`src/rtl/seg_execute_alu_mc.sv`:
```
// seg_execute_alu_mc: EX-stage ALU with single-cycle logic/arith/shift/compare
// ops and an iterative shift-add multiplier / restoring divider that writes
// internal HI/LO registers. o_busy stalls the pipeline while the unit runs.
module seg_execute_alu_mc #(
  parameter int NB_DATA   = 32,
  parameter int NB_ALUCTL = 5,
  parameter int NB_SHAMT  = 5
) (
  input  logic                 i_clk,
  input  logic                 i_rst_n,
  input  logic                 i_valid,
  input  logic                 i_flush,
  input  logic [NB_ALUCTL-1:0] i_ALUctl,
  input  logic [NB_DATA-1:0]   i_data_a,
  input  logic [NB_DATA-1:0]   i_data_b,
  input  logic [NB_SHAMT-1:0]  i_shamt,
  output logic [NB_DATA-1:0]   o_ALUOut,
  output logic                 o_zero,
  output logic                 o_overflow,
  output logic                 o_busy,
  output logic                 o_done
);

  localparam logic [NB_ALUCTL-1:0] OP_AND   = NB_ALUCTL'(5'b00000);
  localparam logic [NB_ALUCTL-1:0] OP_OR    = NB_ALUCTL'(5'b00001);
  localparam logic [NB_ALUCTL-1:0] OP_ADD   = NB_ALUCTL'(5'b00010);
  localparam logic [NB_ALUCTL-1:0] OP_SUB   = NB_ALUCTL'(5'b00110);
  localparam logic [NB_ALUCTL-1:0] OP_SLT   = NB_ALUCTL'(5'b00111);
  localparam logic [NB_ALUCTL-1:0] OP_SLTU  = NB_ALUCTL'(5'b01000);
  localparam logic [NB_ALUCTL-1:0] OP_NOR   = NB_ALUCTL'(5'b01100);
  localparam logic [NB_ALUCTL-1:0] OP_XOR   = NB_ALUCTL'(5'b01101);
  localparam logic [NB_ALUCTL-1:0] OP_SLL   = NB_ALUCTL'(5'b10000);
  localparam logic [NB_ALUCTL-1:0] OP_SRL   = NB_ALUCTL'(5'b10001);
  localparam logic [NB_ALUCTL-1:0] OP_SRA   = NB_ALUCTL'(5'b10010);
  localparam logic [NB_ALUCTL-1:0] OP_LUI   = NB_ALUCTL'(5'b10011);
  localparam logic [NB_ALUCTL-1:0] OP_MULT  = NB_ALUCTL'(5'b11000);
  localparam logic [NB_ALUCTL-1:0] OP_MULTU = NB_ALUCTL'(5'b11001);
  localparam logic [NB_ALUCTL-1:0] OP_DIV   = NB_ALUCTL'(5'b11010);
  localparam logic [NB_ALUCTL-1:0] OP_DIVU  = NB_ALUCTL'(5'b11011);
  localparam logic [NB_ALUCTL-1:0] OP_MFHI  = NB_ALUCTL'(5'b11100);
  localparam logic [NB_ALUCTL-1:0] OP_MFLO  = NB_ALUCTL'(5'b11101);

  localparam int NB_CNT = $clog2(NB_DATA + 1);
  localparam int MSB    = NB_DATA - 1;

  typedef enum logic [1:0] {ST_IDLE, ST_RUN, ST_FIX} state_t;

  state_t                state_reg;
  logic [NB_CNT-1:0]     cnt_reg;
  logic [NB_DATA-1:0]    hi_reg;
  logic [NB_DATA-1:0]    lo_reg;
  logic [NB_DATA-1:0]    acc_hi_reg;   // product high half / partial remainder
  logic [NB_DATA-1:0]    acc_lo_reg;   // multiplier bits / dividend-quotient bits
  logic [NB_DATA-1:0]    op_b_reg;     // multiplicand or divisor magnitude
  logic                  is_div_reg;
  logic                  neg_q_reg;    // negate product / quotient at FIX
  logic                  neg_r_reg;    // negate remainder at FIX (dividend sign)
  logic                  div_zero_reg;
  logic                  done_reg;

  // Operand decode for the accept edge
  logic                  md_op;
  logic                  md_div;
  logic                  md_signed;
  logic                  sign_a;
  logic                  sign_b;
  logic [NB_DATA-1:0]    mag_a;
  logic [NB_DATA-1:0]    mag_b;

  // Per-iteration and final-correction values
  logic [NB_DATA:0]      mul_sum;
  logic [NB_DATA:0]      div_shift;
  logic                  div_ge;
  logic [NB_DATA-1:0]    div_sub;
  logic [NB_DATA-1:0]    acc_hi_next;
  logic [NB_DATA-1:0]    acc_lo_next;
  logic [2*NB_DATA-1:0]  prod_mag;
  logic [2*NB_DATA-1:0]  prod_fix;
  logic [NB_DATA-1:0]    fix_hi;
  logic [NB_DATA-1:0]    fix_lo;

  // Single-cycle datapath
  logic [NB_DATA-1:0]    add_res;
  logic [NB_DATA-1:0]    sub_res;
  logic [NB_DATA-1:0]    alu_out;
  logic                  alu_ovf;

  assign md_op     = (i_ALUctl == OP_MULT) || (i_ALUctl == OP_MULTU) ||
                     (i_ALUctl == OP_DIV)  || (i_ALUctl == OP_DIVU);
  assign md_div    = (i_ALUctl == OP_DIV)  || (i_ALUctl == OP_DIVU);
  assign md_signed = (i_ALUctl == OP_MULT) || (i_ALUctl == OP_DIV);
  assign sign_a    = md_signed & i_data_a[MSB];
  assign sign_b    = md_signed & i_data_b[MSB];
  assign mag_a     = sign_a ? -i_data_a : i_data_a;
  assign mag_b     = sign_b ? -i_data_b : i_data_b;

  // One shift-add or restoring-divide step on the accumulator pair
  always_comb begin
    mul_sum     = {1'b0, acc_hi_reg} + (acc_lo_reg[0] ? {1'b0, op_b_reg} : '0);
    div_shift   = {acc_hi_reg, acc_lo_reg[MSB]};
    div_ge      = div_shift >= {1'b0, op_b_reg};
    // True difference is below the divisor, so modulo-2^N arithmetic is exact
    div_sub     = div_shift[MSB:0] - op_b_reg;
    acc_hi_next = acc_hi_reg;
    acc_lo_next = acc_lo_reg;
    if (is_div_reg) begin
      acc_hi_next = div_ge ? div_sub : div_shift[MSB:0];
      acc_lo_next = {acc_lo_reg[MSB-1:0], div_ge};
    end else begin
      acc_hi_next = mul_sum[NB_DATA:1];
      acc_lo_next = {mul_sum[0], acc_lo_reg[MSB:1]};
    end
  end

  // Sign correction applied on the FIX edge
  always_comb begin
    prod_mag = {acc_hi_reg, acc_lo_reg};
    prod_fix = neg_q_reg ? -prod_mag : prod_mag;
    fix_hi   = prod_fix[2*NB_DATA-1:NB_DATA];
    fix_lo   = prod_fix[MSB:0];
    if (is_div_reg) begin
      // Remainder follows the dividend, so a zero divisor leaves HI = dividend
      fix_hi = neg_r_reg ? -acc_hi_reg : acc_hi_reg;
      fix_lo = div_zero_reg ? '1 : (neg_q_reg ? -acc_lo_reg : acc_lo_reg);
    end
  end

  // Multiply/divide sequencer and HI/LO update
  always_ff @(posedge i_clk or negedge i_rst_n) begin
    if (!i_rst_n) begin
      state_reg    <= ST_IDLE;
      cnt_reg      <= '0;
      hi_reg       <= '0;
      lo_reg       <= '0;
      acc_hi_reg   <= '0;
      acc_lo_reg   <= '0;
      op_b_reg     <= '0;
      is_div_reg   <= 1'b0;
      neg_q_reg    <= 1'b0;
      neg_r_reg    <= 1'b0;
      div_zero_reg <= 1'b0;
      done_reg     <= 1'b0;
    end else begin
      done_reg <= 1'b0;
      if (i_flush) begin
        state_reg <= ST_IDLE;
      end else begin
        case (state_reg)
          ST_IDLE: begin
            if (i_valid && md_op) begin
              acc_hi_reg   <= '0;
              acc_lo_reg   <= mag_a;
              op_b_reg     <= mag_b;
              is_div_reg   <= md_div;
              neg_q_reg    <= sign_a ^ sign_b;
              neg_r_reg    <= sign_a;
              div_zero_reg <= (i_data_b == '0);
              cnt_reg      <= NB_CNT'(NB_DATA);
              state_reg    <= ST_RUN;
            end
          end
          ST_RUN: begin
            acc_hi_reg <= acc_hi_next;
            acc_lo_reg <= acc_lo_next;
            cnt_reg    <= cnt_reg - 1'b1;
            if (cnt_reg == NB_CNT'(1)) begin
              state_reg <= ST_FIX;
            end
          end
          ST_FIX: begin
            hi_reg    <= fix_hi;
            lo_reg    <= fix_lo;
            done_reg  <= 1'b1;
            state_reg <= ST_IDLE;
          end
          default: state_reg <= ST_IDLE;
        endcase
      end
    end
  end

  assign add_res = i_data_a + i_data_b;
  assign sub_res = i_data_a - i_data_b;

  // Single-cycle result mux and signed overflow flag
  always_comb begin
    alu_out = '0;
    alu_ovf = 1'b0;
    case (i_ALUctl)
      OP_AND:  alu_out = i_data_a & i_data_b;
      OP_OR:   alu_out = i_data_a | i_data_b;
      OP_ADD: begin
        alu_out = add_res;
        alu_ovf = (i_data_a[MSB] == i_data_b[MSB]) && (add_res[MSB] != i_data_a[MSB]);
      end
      OP_SUB: begin
        alu_out = sub_res;
        alu_ovf = (i_data_a[MSB] != i_data_b[MSB]) && (sub_res[MSB] != i_data_a[MSB]);
      end
      OP_NOR:  alu_out = ~(i_data_a | i_data_b);
      OP_XOR:  alu_out = i_data_a ^ i_data_b;
      OP_SLT:  alu_out = {{(NB_DATA-1){1'b0}}, ($signed(i_data_a) < $signed(i_data_b))};
      OP_SLTU: alu_out = {{(NB_DATA-1){1'b0}}, (i_data_a < i_data_b)};
      OP_SLL:  alu_out = i_data_b << i_shamt;
      OP_SRL:  alu_out = i_data_b >> i_shamt;
      OP_SRA:  alu_out = $unsigned($signed(i_data_b) >>> i_shamt);
      OP_LUI:  alu_out = i_data_b << (NB_DATA / 2);
      OP_MFHI: alu_out = hi_reg;
      OP_MFLO: alu_out = lo_reg;
      default: begin
        alu_out = '0;
        alu_ovf = 1'b0;
      end
    endcase
  end

  assign o_ALUOut   = alu_out;
  assign o_zero     = (alu_out == '0);
  assign o_overflow = alu_ovf;
  assign o_busy     = (state_reg != ST_IDLE);
  assign o_done     = done_reg;

endmodule

```
`config.mk`:
```
export PLATFORM = asap7
export DESIGN_NAME = seg_execute_alu_mc
export DESIGN_NICKNAME = d
export VERILOG_FILES = /design/src/rtl/seg_execute_alu_mc.sv
export SDC_FILE = /design/constraint.sdc
export NUM_CORES = 1
export LEC_CHECK = 0
export ABC_AREA = 1
export BUFFER_PORTS_ARGS = -buffer_cell BUFx4_ASAP7_75t_R
export CORE_ASPECT_RATIO = 2
export CORE_UTILIZATION = 40
export CORNER = WC
export CTS_BUF_LIST = BUFx8_ASAP7_75t_R
export DETAILED_ROUTE_END_ITERATION = 16
export PLACE_DENSITY_LB_ADDON = 0.2
export SETUP_SLACK_MARGIN = 50.0
export SLEW_MARGIN = 30
export SYNTH_ARGS = -nofsm -noshare
export SYNTH_HDL_FRONTEND = slang
export SYNTH_SLANG_ARGS = --single-unit
```
`constraint.sdc`:
```
# times in ps, capacitances in fF
create_clock -name i_clk -period 2370 [get_ports i_clk]
set_input_delay 237 -clock i_clk [delete_from_list [all_inputs] [get_ports i_clk]]
set_output_delay 237 -clock i_clk [all_outputs]
set_load 0.5 [all_outputs]
```
==> flow_summary_export.csv, run 1 <==
group,metric,value,unit
placement,place_congestion,0.7268,
worst_setup_path,path_cells,"BUFx4 > INVx2 > BUFx2 > NAND2x1 > NAND2x1 > NAND2x1 > AOI21x1 > OAI21x1 > AOI21x1 > AOI21x1 > NAND2x1 > AOI21x1 > NAND2x2 > NOR2x1 > NAND2x2 > NOR2x2 > NAND2x2 > NOR2x2 > BUFx4",
drt,vias,42200,
worst_setup_path,worstReg2RegEnd,"acc_hi_reg[28]",
clock_network,clk_latency,119,ps
drt,drc,0,
drt,ant_nets,0,
drt,via_per_inst,8.306,
worst_setup_path,slowest_stage,"BUFx2",
yosys,syn_area_per_cell,0.1082,sq um
yosys,netlist_instances,4595,
yosys,synth_most_common_cell,"NAND2x1",
die,row_count,184,
placement,place_ws,1071,ps
clock_network,cts.sinks,173,
cells_and_area,antenna_cells,0,
yosys,ys_seq_area_share,13.19,%
yosys,yosys_register_bits,173,
drt,routedWlPerCell,3.921,microns
clock_network,cts_buffer_depth,3,
cells_and_area,syn_to_final_growth,4.079,%
worst_setup_path,crit_end,"o_zero",
drt,drt-initial-drc-count,515,
power_and_ir_drop,p_per_area,1021,mW/mm^2
clock_network,cts_tree,"built",
worst_setup_path,r2r_cells,15,
placement,dp.cells,5045,
worst_setup_path,cp.required,2133,ps
die,initial_utilization,40.20,%
placement,portBuffers,113,
drt,drt_pre_antenna_iters,6,
power_and_ir_drop,p_comb_share,69.5,%
power_and_ir_drop,p_switching,0.0002704,W
cells_and_area,design_area,517.5,sq um
sta,setup_viol,0,
cells_and_area,fin_nets,4793,
cells_and_area,drive_gt1_share,19.01,%
clock_network,ctsHoldBuffers,0,
global_routing,grt_busiest_layer,"M3",
sta,worst_pin_slew,255.6,ps
yosys,synth_top_area_cell,"DFFASRHQNx1",
clock_network,cts_setup_buffers,0,
sta,finalHoldViolCount,0,
die,dieArea,0.001397,sq mm
cells_and_area,final_cells,5081,
power_and_ir_drop,p_leak,5495,nW
sta,setup_slack,1042,ps
yosys,synthTopCellsByArea,"DFFASRHQNx1 (13%), AOI21x1 (12%), OAI21x1 (10%)",
worst_setup_path,crit_path_max_fanout,36,
min_path,hold_class,"flip-flop to flip-flop",
die,die-width,26.93,microns
status,status,"finished clean",
worst_setup_path,start_kind,"input pin",
global_routing,grt_util_m3,40.79,%
yosys,netlist_area,497.2,sq um
global_routing,overflow,0,
global_routing,m2_usage,22.97,%
sta,rsz0062_at_grt,"false",
die,ioPinCount,114,
sta,fin_crit_sh,56.05,%
worst_setup_path,crit_type,"input pin to output pin",
yosys,yosys_warnings,1,
global_routing,grt_pass1_wl,26730,microns
worst_setup_path,endpoint_kind,"output pin",
clock_network,ctsResizeCount,0,
run,maxCapViolations,0,
global_routing,grt_pass1_vias,38470,
power_and_ir_drop,power,0.0005285,W
clock_network,clockRootBuffer,"BUFx8",
worst_setup_path,rr_startpoint,"acc_lo_reg[0]",
drt,wl,19920,microns
sta,slew_violations,0,
sta,period_needed,1328,ps
worst_setup_path,r2r_setup_slack,1434,ps
placement,hpwl,17410,microns
worst_setup_path,worstPathBufferInverterCount,4,
cells_and_area,fill_cells,6927,
global_routing,grt_use_total,16.73,%
power_and_ir_drop,switching_share,51.16,%
sta,clock_skew,7.590,ps
sta,fmax,752.8,MHz
worst_setup_path,cpPeakStageDelay,116,ps
clock_network,cts_buffers,25,
yosys,ys.flop_type,"DFFASRHQNx1",
worst_setup_path,cp.arrival,1091,ps
power_and_ir_drop,seqPwrFrac,19.9,%
power_and_ir_drop,worst_ir_drop_vdd,0.0003940,V
global_routing,m4_usage,1.633,%
sta,tns,0,ps
yosys,synthTopCellsByCount,"NAND2x1 (576), INVx1 (539), NOR2x1 (533), AOI21x1 (492), OAI21x1 (446)",
power_and_ir_drop,power_frac_clock,10.7,%
clock_network,cts_max_level,4,
yosys,yosysUniqueCellTypes,46,
placement,place_area,511.7,sq um
clock_network,clkTransAtPathRegs,24,ps
die,die_h,51.86,microns
power_and_ir_drop,intPower,0.0002526,W
worst_setup_path,crit_start,"i_shamt[0]",
worst_setup_path,cp.depth,19,
yosys,synth_top_area_share,13.19,%
worst_setup_path,critPathTopFamily,"buffers and inverters",
die,core_area,0.001237,sq mm
sta,relSlewSlack,20.13,%
global_routing,grt_start_max_net_pins,53,
yosys,async_flop_share,100.0,%
[worst min path at each step]
| stage | start | end | slack (ps) | cells past startpoint |
|---|---|---|---|---|
| 3_5_place_dp | lo_reg[8] | lo_reg[8] | 84 | 1 |
| 4_1_cts | lo_reg[8] | lo_reg[8] | 84 | 1 |
| 5_1_grt | lo_reg[9] | lo_reg[9] | 87 | 1 |
| 6_report | lo_reg[5] | lo_reg[5] | 85 | 1 |
| 3_3_place_gp | lo_reg[8] | lo_reg[8] | 83 | 1 |
| 2_1_floorplan | div_zero_reg | div_zero_reg | 79 | 1 |
[cells in the final DEF, fill, tap and decap left out, types with 6 or more instances in the layout]
| cell | instances |
|---|---|
| DFFASRHQNx1 | 173 |
| AOI21x1 | 492 |
| OA211x2 | 6 |
| INVx2 | 25 |
| BUFx8 | 28 |
| MAJx2 | 13 |
| NOR2x2 | 19 |
| AO21x1 | 380 |
| OAI21x1 | 446 |
| BUFx3 | 8 |
| XOR2x2 | 161 |
| AOI211x1 | 22 |
| NAND2x2 | 25 |
| AND3x1 | 135 |
| NAND3x1 | 81 |
| AND2x2 | 195 |
| OA21x2 | 136 |
| BUFx5 | 11 |
| NOR3x1 | 56 |
| OAI22x1 | 28 |
| BUFx4 | 112 |
| XNOR2x2 | 58 |
| FAx1 | 7 |
| BUFx2 | 28 |
| TIEHIx1 | 173 |
| OR2x2 | 19 |
| NAND2x1 | 576 |
| INVx1 | 532 |
| OR3x1 | 68 |
| INVx3 | 7 |
| AND4x1 | 27 |
| OA22x2 | 21 |
| NOR2x1 | 533 |
| AOI22x1 | 65 |
[area by class of cell]
| class | count | area (sq um) | area share [%] |
|---|---|---|---|
| multi-input combinational | 3598 | 385.2 | 74.43 |
| sequential | 173 | 65.58 | 12.67 |
| inverter | 564 | 25.44 | 4.916 |
| timing repair buffer | 173 | 18.05 | 3.488 |
| tap | 368 | 10.73 | 2.074 |
| tie | 173 | 7.567 | 1.462 |
| clock buffer | 27 | 4.724 | 0.9128 |
| clock inverter | 5 | 0.2479 | 0.04790 |
[worst register-to-register path: stages, from the launching register on]
cell and delay (ps):
DFFASRHQNx1 131, BUFx3 109, NOR2x1 83, NAND2x1 38, FAx1 66, FAx1 74
NOR2x1 49, OAI21x1 59, INVx1 60, NAND3x1 72, AOI21x1 43, OAI21x1 32
NAND3x1 20, AOI21x1 24, AOI21x1 23, OAI21x1 21
[layer usage]
layer  vias to the layer above  wire [microns]
M5                          32            2625
M6                          32              18
M2                       23900            4695
M1                       15210               -
M4                         653             949
M3                        2381           11320
M7                           -             313
[kinds of logic after synthesis]
kind of cell	count (synthesis)	synth area share (%)
other	1	0.008797
flip-flops	173	13.19
XOR/XNOR	219	7.064
AND/OR/NAND/NOR	1753	33.74
AO/OA/AOI/OAI	1606	36.03
buffers and inverters	823	9.339
adder cells (fa/ha/maj)	20	0.6304
[power groups by stage]
stage          clock (W)  combinational, W  sequential, W
6_report       0.0000564          0.000367       0.000105
5_1_grt        0.0000591          0.000378       0.000106
4_1_cts        0.0000569          0.000362       0.000105
3_5_place_dp           0          0.000361       0.000106
3_3_place_gp           0          0.000359       0.000106
2_1_floorplan          0          0.000319      0.0000884
[stage by stage]
step,utilization [%],hold WS (ps)
after floorplan,-,79.10
after global placement,41.24,82.82
after detailed placement,41.38,83.62
after CTS,41.78,83.66
after global routing,41.84,87.11
final,41.84,84.57
Power figures use the tool's default switching activity.
==> run 2, diff against run 1 <==
clock period = 1280 ps   (was 2370 ps; I/O delays follow)
==> flow_summary_export.csv, run 2 (same netlist as run 1, synthesis figures left out) <==
group,metric,value,unit
clock_network,clk_latency,120,ps
clock_network,cts_buffer_depth,3,
worst_setup_path,crit_top_cell,"NAND2x1",
cells_and_area,antenna_cells,0,
worst_setup_path,cp.arrival,971,ps
global_routing,grt_use_total,17.03,%
placement,hpwl,17720,microns
worst_setup_path,crit_type,"input pin to output pin",
drt,ant_nets,0,
cells_and_area,drive_gt1_share,19.31,%
global_routing,grt_pass1_wl,27100,microns
cells_and_area,mostFrequentLayoutCell,"NAND2x1",
run,maxCapViolations,0,
sta,rsz0062_at_grt,"false",
drt,routedWlPerCell,3.985,microns
clock_network,cts.sinks,173,
drt,drt-initial-drc-count,591,
placement,portBuffers,113,
cells_and_area,fin_nets,4810,
placement,place_congestion,0.7898,
power_and_ir_drop,p_per_area,1871,mW/mm^2
die,dieArea,0.001397,sq mm
drt,drc,0,
worst_setup_path,endpoint_kind,"output pin",
cells_and_area,final_cell_mix,"NAND2x1 (576), NOR2x1 (533), INVx1 (530), AOI21x1 (492), OAI21x1 (446)",
clock_network,clkTransAtPathRegs,25,ps
worst_setup_path,slowest_stage,"XNOR2x2",
global_routing,grt_pass1_vias,38590,
drt,wl,20310,microns
drt,drt_pre_antenna_iters,6,
worst_setup_path,cpPeakStageDelay,84,ps
global_routing,grt_start_max_net_pins,75,
sta,setup_viol,0,
drt,via_per_inst,8.357,
sta,fmax,910.2,MHz
power_and_ir_drop,p_leak,5577,nW
worst_setup_path,path_cells,"BUFx4 > XNOR2x2 > NAND2x1 > NOR2x1 > NAND2x1 > AOI21x1 > OAI21x1 > NAND2x1 > AO21x1 > INVx1 > FAx1 > AOI221x1 > NAND3x1 > AOI21x1 > OAI21x1 > NOR3x1 > NAND2x2 > NOR2x2 > NAND2x2 > NOR2x2 > BUFx4",
worst_setup_path,crit_path_max_fanout,10,
power_and_ir_drop,power,0.0009728,W
sta,period_needed,1099,ps
worst_setup_path,cp.required,1152,ps
sta,fin_crit_sh,85.83,%
clock_network,clockRootBuffer,"BUFx8",
drt,vias,42590,
power_and_ir_drop,worst_ir_drop_vdd,0.0009300,V
worst_setup_path,start_kind,"input pin",
clock_network,cts_max_level,4,
die,die-width,26.93,microns
drt,routed-wl-m4,1069,microns
clock_network,ctsResizeCount,0,
worst_setup_path,worstPathBufferInverterCount,3,
min_path,hold_class,"input pin to asynchronous set/reset pin",
die,row_count,184,
sta,tns,0,ps
sta,finalHoldViolCount,0,
sta,clock_skew,8.096,ps
clock_network,cts_setup_buffers,0,
clock_network,ctsHoldBuffers,0,
global_routing,overflow,0,
cells_and_area,fill_cells,6946,
cells_and_area,syn_to_final_growth,4.577,%
sta,worst_pin_slew,265.9,ps
die,die_h,51.86,microns
die,initial_utilization,40.20,%
drt,wl_m2,4783,microns
clock_network,cts_buffers,25,
status,status,"finished clean",
die,ioPinCount,114,
clock_network,cts_tree,"built",
worst_setup_path,critPathTopFamily,"simple AND/OR/NAND/NOR gates",
die,core_area,0.001237,sq mm
drt,wl_m3,11440,microns
sta,relSlewSlack,16.90,%
sta,slew_violations,0,
-- run 2: cell types whose count changed in the layout (fill, tap and decap cells not counted), sizes merged --
cell / change
INV: -1
BUF: +16
-- run 2: area by class of cell --
class	instances	area, sq um	share of cell area [%]
clock buffers	26	4.549	0.8748
clock inverters	4	0.2624	0.05047
inverters	564	25.46	4.896
multi-input cells	3598	385.2	74.07
flip-flops and latches	173	65.58	12.61
well taps	368	10.73	2.064
tie cells	173	7.567	1.455
repair buffers	190	20.67	3.976
-- run 2: metrics by stage --
stage	utilization, %	cell area [sq um]	setup WS (ps)	hold WS (ps)	instances
finish	42.04	520.0	181.3	13.92	5096
detailed placement	41.42	512.3	197.8	83.23	5053
CTS	41.81	517.1	195.8	28.31	5083
global route	42.04	520.0	161.0	6.338	5096
global placement	41.27	510.4	212.0	82.58	5040
floorplan	-	504.7	372.2	79.10	4767
-- run 2: layer usage --
| layer | part of all wire, % | track usage (%) |
|---|---|---|
| M2 | 24 | 23.80 |
| M3 | 56 | 41.27 |
| M4 | 5.3 | 1.589 |
| M5 | 13 | 13.42 |
| M6 | 0.089 | 0.1290 |
| M7 | 2.2 | 3.058 |
-- run 2: path summary, 6_finish.rpt --
path                                 from        endpoint  slack (ps)  cells past startpoint
min                               i_rst_n     op_b_reg[4]          14                      1
min in group i_clk            i_ALUctl[1]      is_div_reg          69                      2
min reg2reg                     lo_reg[9]       lo_reg[9]          84                      1
max reg2reg                acc_lo_reg[31]   acc_hi_reg[3]         368                     15
max                           i_data_b[4]          o_zero         181                     21
max in group asynchronous         i_rst_n  acc_hi_reg[28]        1023                      3
-- run 2: report_power, final --
group          internal, W  switching [W]  total, W
Sequential        0.000139      0.0000546  0.000194
Combinational     0.000272       0.000399  0.000676
Clock            0.0000548      0.0000479  0.000103
Total             0.000466       0.000501  0.000973
==> run 3, diff against run 2 <==
ABC_AREA = not set   (was 1)
==> flow_summary_export.csv, run 3 <==
group,metric,value,unit
status,status,"finished clean",
sta,tns,0,ps
placement,place_ws,39.89,ps
worst_setup_path,crit_type,"input pin to output pin",
yosys,yosysUniqueCellTypes,42,
yosys,synth_top_area_share,16.16,%
run,maxCapViolations,0,
clock_network,clockRootBuffer,"BUFx8",
sta,finalHoldViolCount,0,
drt,drt-initial-drc-count,912,
cells_and_area,mostFrequentLayoutCell,"AO21x1",
sta,rsz0062_at_grt,"false",
global_routing,overflow,0,
yosys,synthTopCellsByArea,"DFFASRHQNx1 (16%), XNOR2x2 (10%), AO21x1 (7.8%)",
yosys,synth_xor_area_share,11.86,%
power_and_ir_drop,p_per_area,2401,mW/mm^2
min_path,hold_class,"input pin to asynchronous set/reset pin",
cells_and_area,design_area,425.1,sq um
yosys,netlist_area,405.8,sq um
clock_network,clkTransAtPathRegs,28,ps
worst_setup_path,cp.required,1152,ps
yosys,synth_most_common_cell,"AO21x1",
placement,place_congestion,0.8035,
global_routing,grt_pass1_vias,32150,
die,die_h,47.04,microns
yosys,synth_simple_gate_area_share,25.91,%
cells_and_area,syn_to_final_growth,4.754,%
yosys,async_flop_share,100.0,%
placement,hpwl,13750,microns
drt,wl,16940,microns
sta,setup_slack,51.93,ps
drt,drc,0,
yosys,synth_compound_area_share,34.94,%
die,row_count,166,
sta,setup_viol,0,
clock_network,cts.sinks,173,
yosys,yosys_register_bits,173,
die,dieArea,0.001154,sq mm
placement,portBuffers,113,
sta,clock_skew,10.58,ps
sta,fin_crit_sh,95.94,%
drt,routedWlPerCell,4.307,microns
clock_network,clk_latency,103,ps
power_and_ir_drop,worst_ir_drop_vdd,0.0009089,V
clock_network,cts_tree,"built",
yosys,synthTopCellsByCount,"AO21x1 (361), BUFx2 (322), AND2x2 (263), XNOR2x2 (256), OA211x2 (230)",
die,ioPinCount,114,
sta,worst_pin_slew,257.7,ps
sta,period_needed,1228,ps
worst_setup_path,crit_path_max_fanout,3,
clock_network,cts_buffer_depth,2,
worst_setup_path,slowest_stage,"OR4x2",
yosys,synth_comb_area_leader,"compound AO/OA/AOI/OAI gates",
worst_setup_path,start_kind,"input pin",
die,initial_utilization,40.30,%
clock_network,cts_max_level,4,
clock_network,cts_buffers,17,
worst_setup_path,endpoint_kind,"output pin",
global_routing,grt_start_max_net_pins,76,
yosys,ys_seq_area_share,16.16,%
worst_setup_path,worstPathBufferInverterCount,3,
worst_setup_path,cp.arrival,1100,ps
worst_setup_path,critPathTopFamily,"compound AO/OA/AOI/OAI gates",
yosys,ys.flop_type,"DFFASRHQNx1",
drt,via_per_inst,9.450,
drt,drt_pre_antenna_iters,5,
global_routing,grt_use_total,17.00,%
die,core_area,0.001007,sq mm
cells_and_area,final_cell_mix,"AO21x1 (361), AND2x2 (263), XNOR2x2 (256), OA211x2 (230), OA21x2 (229)",
worst_setup_path,path_cells,"BUFx4 > XNOR2x2 > OA211x2 > OA31x2 > OR4x2 > AO31x2 > AO21x1 > AO21x1 > AO21x1 > AO21x1 > INVx1 > FAx1 > OR5x1 > OA21x2 > OA211x2 > OA211x2 > OA211x2 > AND5x1 > AND5x1 > AND5x1 > BUFx4",
placement,place_area,418.4,sq um
yosys,synth_fa_ha_area_share,2.874,%
drt,ant_nets,0,
sta,relSlewSlack,19.48,%
sta,fmax,814.3,MHz
worst_setup_path,cpPeakStageDelay,78,ps
power_and_ir_drop,power,0.001021,W
die,die-width,24.52,microns
cells_and_area,antenna_cells,0,
yosys,yosys_warnings,1,
power_and_ir_drop,p_leak,4746,nW
yosys,synth_top_area_cell,"DFFASRHQNx1",
yosys,syn_area_per_cell,0.1157,sq um
cells_and_area,fin_nets,3675,
yosys,netlist_instances,3508,
sta,slew_violations,0,
global_routing,grt_pass1_wl,22730,microns
cells_and_area,drive_gt1_share,41.93,%
drt,vias,37170,
[run 3: per-layer routing]
layer | routed length, microns | global-route usage, % | vias up
M1 | - | - | 12600
M2 | 4313 | 26.43 | 21070
M3 | 9156 | 39.47 | 2768
M4 | 1232 | 2.497 | 662
M5 | 2052 | 13.06 | 37
M6 | 16 | 0.1020 | 30
M7 | 170 | 1.407 | -
[run 3: layout make-up]
class	count	area (sq um)
Inverter	225	9.987
Fill cell	5486	581.8
Tie cell	173	7.567
Tap cell	332	9.681
Timing Repair Buffer	214	20.95
Clock inverter	13	1.560
Sequential cell	173	65.58
Clock buffer	17	2.974
Multi-Input combinational cell	2786	306.8
[run 3: final timing paths]
path	to	start	depth (start not counted)	slack, ps
worst max register to register	acc_hi_reg[28]	acc_lo_reg[0]	15	263
worst max-delay path	o_zero	i_data_b[4]	21	52
max in group asynchronous	acc_lo_reg[12]	i_rst_n	3	975
worst min register to register	lo_reg[7]	lo_reg[7]	1	82
min in group i_clk	lo_reg[7]	lo_reg[7]	1	82
worst min-delay path	acc_hi_reg[7]	i_rst_n	1	42
[run 3: through the flow]
step / instances / util [%] / hold WS, ps
4_1_cts: 3923 / 42.02 / 33.81
5_1_grt: 3933 / 42.22 / 33.45
2_1_floorplan: 3680 / - / 78.57
6_report: 3933 / 42.22 / 41.60
3_5_place_dp: 3892 / 41.56 / 82.08
3_3_place_gp: 3892 / 41.56 / 81.77
[run 3: cell families after synthesis]
group | Yosys count
XOR/XNOR | 300
other | 1
AND/OR/NAND/NOR | 1160
flip-flops | 173
adder cells (fa/ha/maj) | 85
AO/OA/AOI/OAI | 1241
buffers and inverters | 548
[run 3: report_power, final]
group	total [W]	internal, W	switching (W)
clock	0.0000926	0.0000393	0.0000532
sequential	0.000220	0.000149	0.0000706
combinational	0.000708	0.000364	0.000340
total	0.00102	0.000552	0.000463
[run 3: worst reg2reg max path, stage by stage, from the launching register on]
cell and delay, ps:
DFFASRHQNx1 128, OR3x1 70, FAx1 76, FAx1 90, AO221x1 68, OAI21x1 13
AO32x1 56, AO221x1 61, AND5x1 67, OR3x1 59, AO221x1 82, AO21x1 55
NOR3x1 30, AO21x1 34, OR4x1 60, OA211x2 60
[run 3: timing repair]
| action | CTS | global route |
|---|---|---|
| hold buffers | 0 | 0 |
| resized for setup | 2 | 1 |
| endpoints found under the setup margin | 1 | 1 |
| pin swaps | 2 | 10 |
| setup buffers | 1 | 3 |
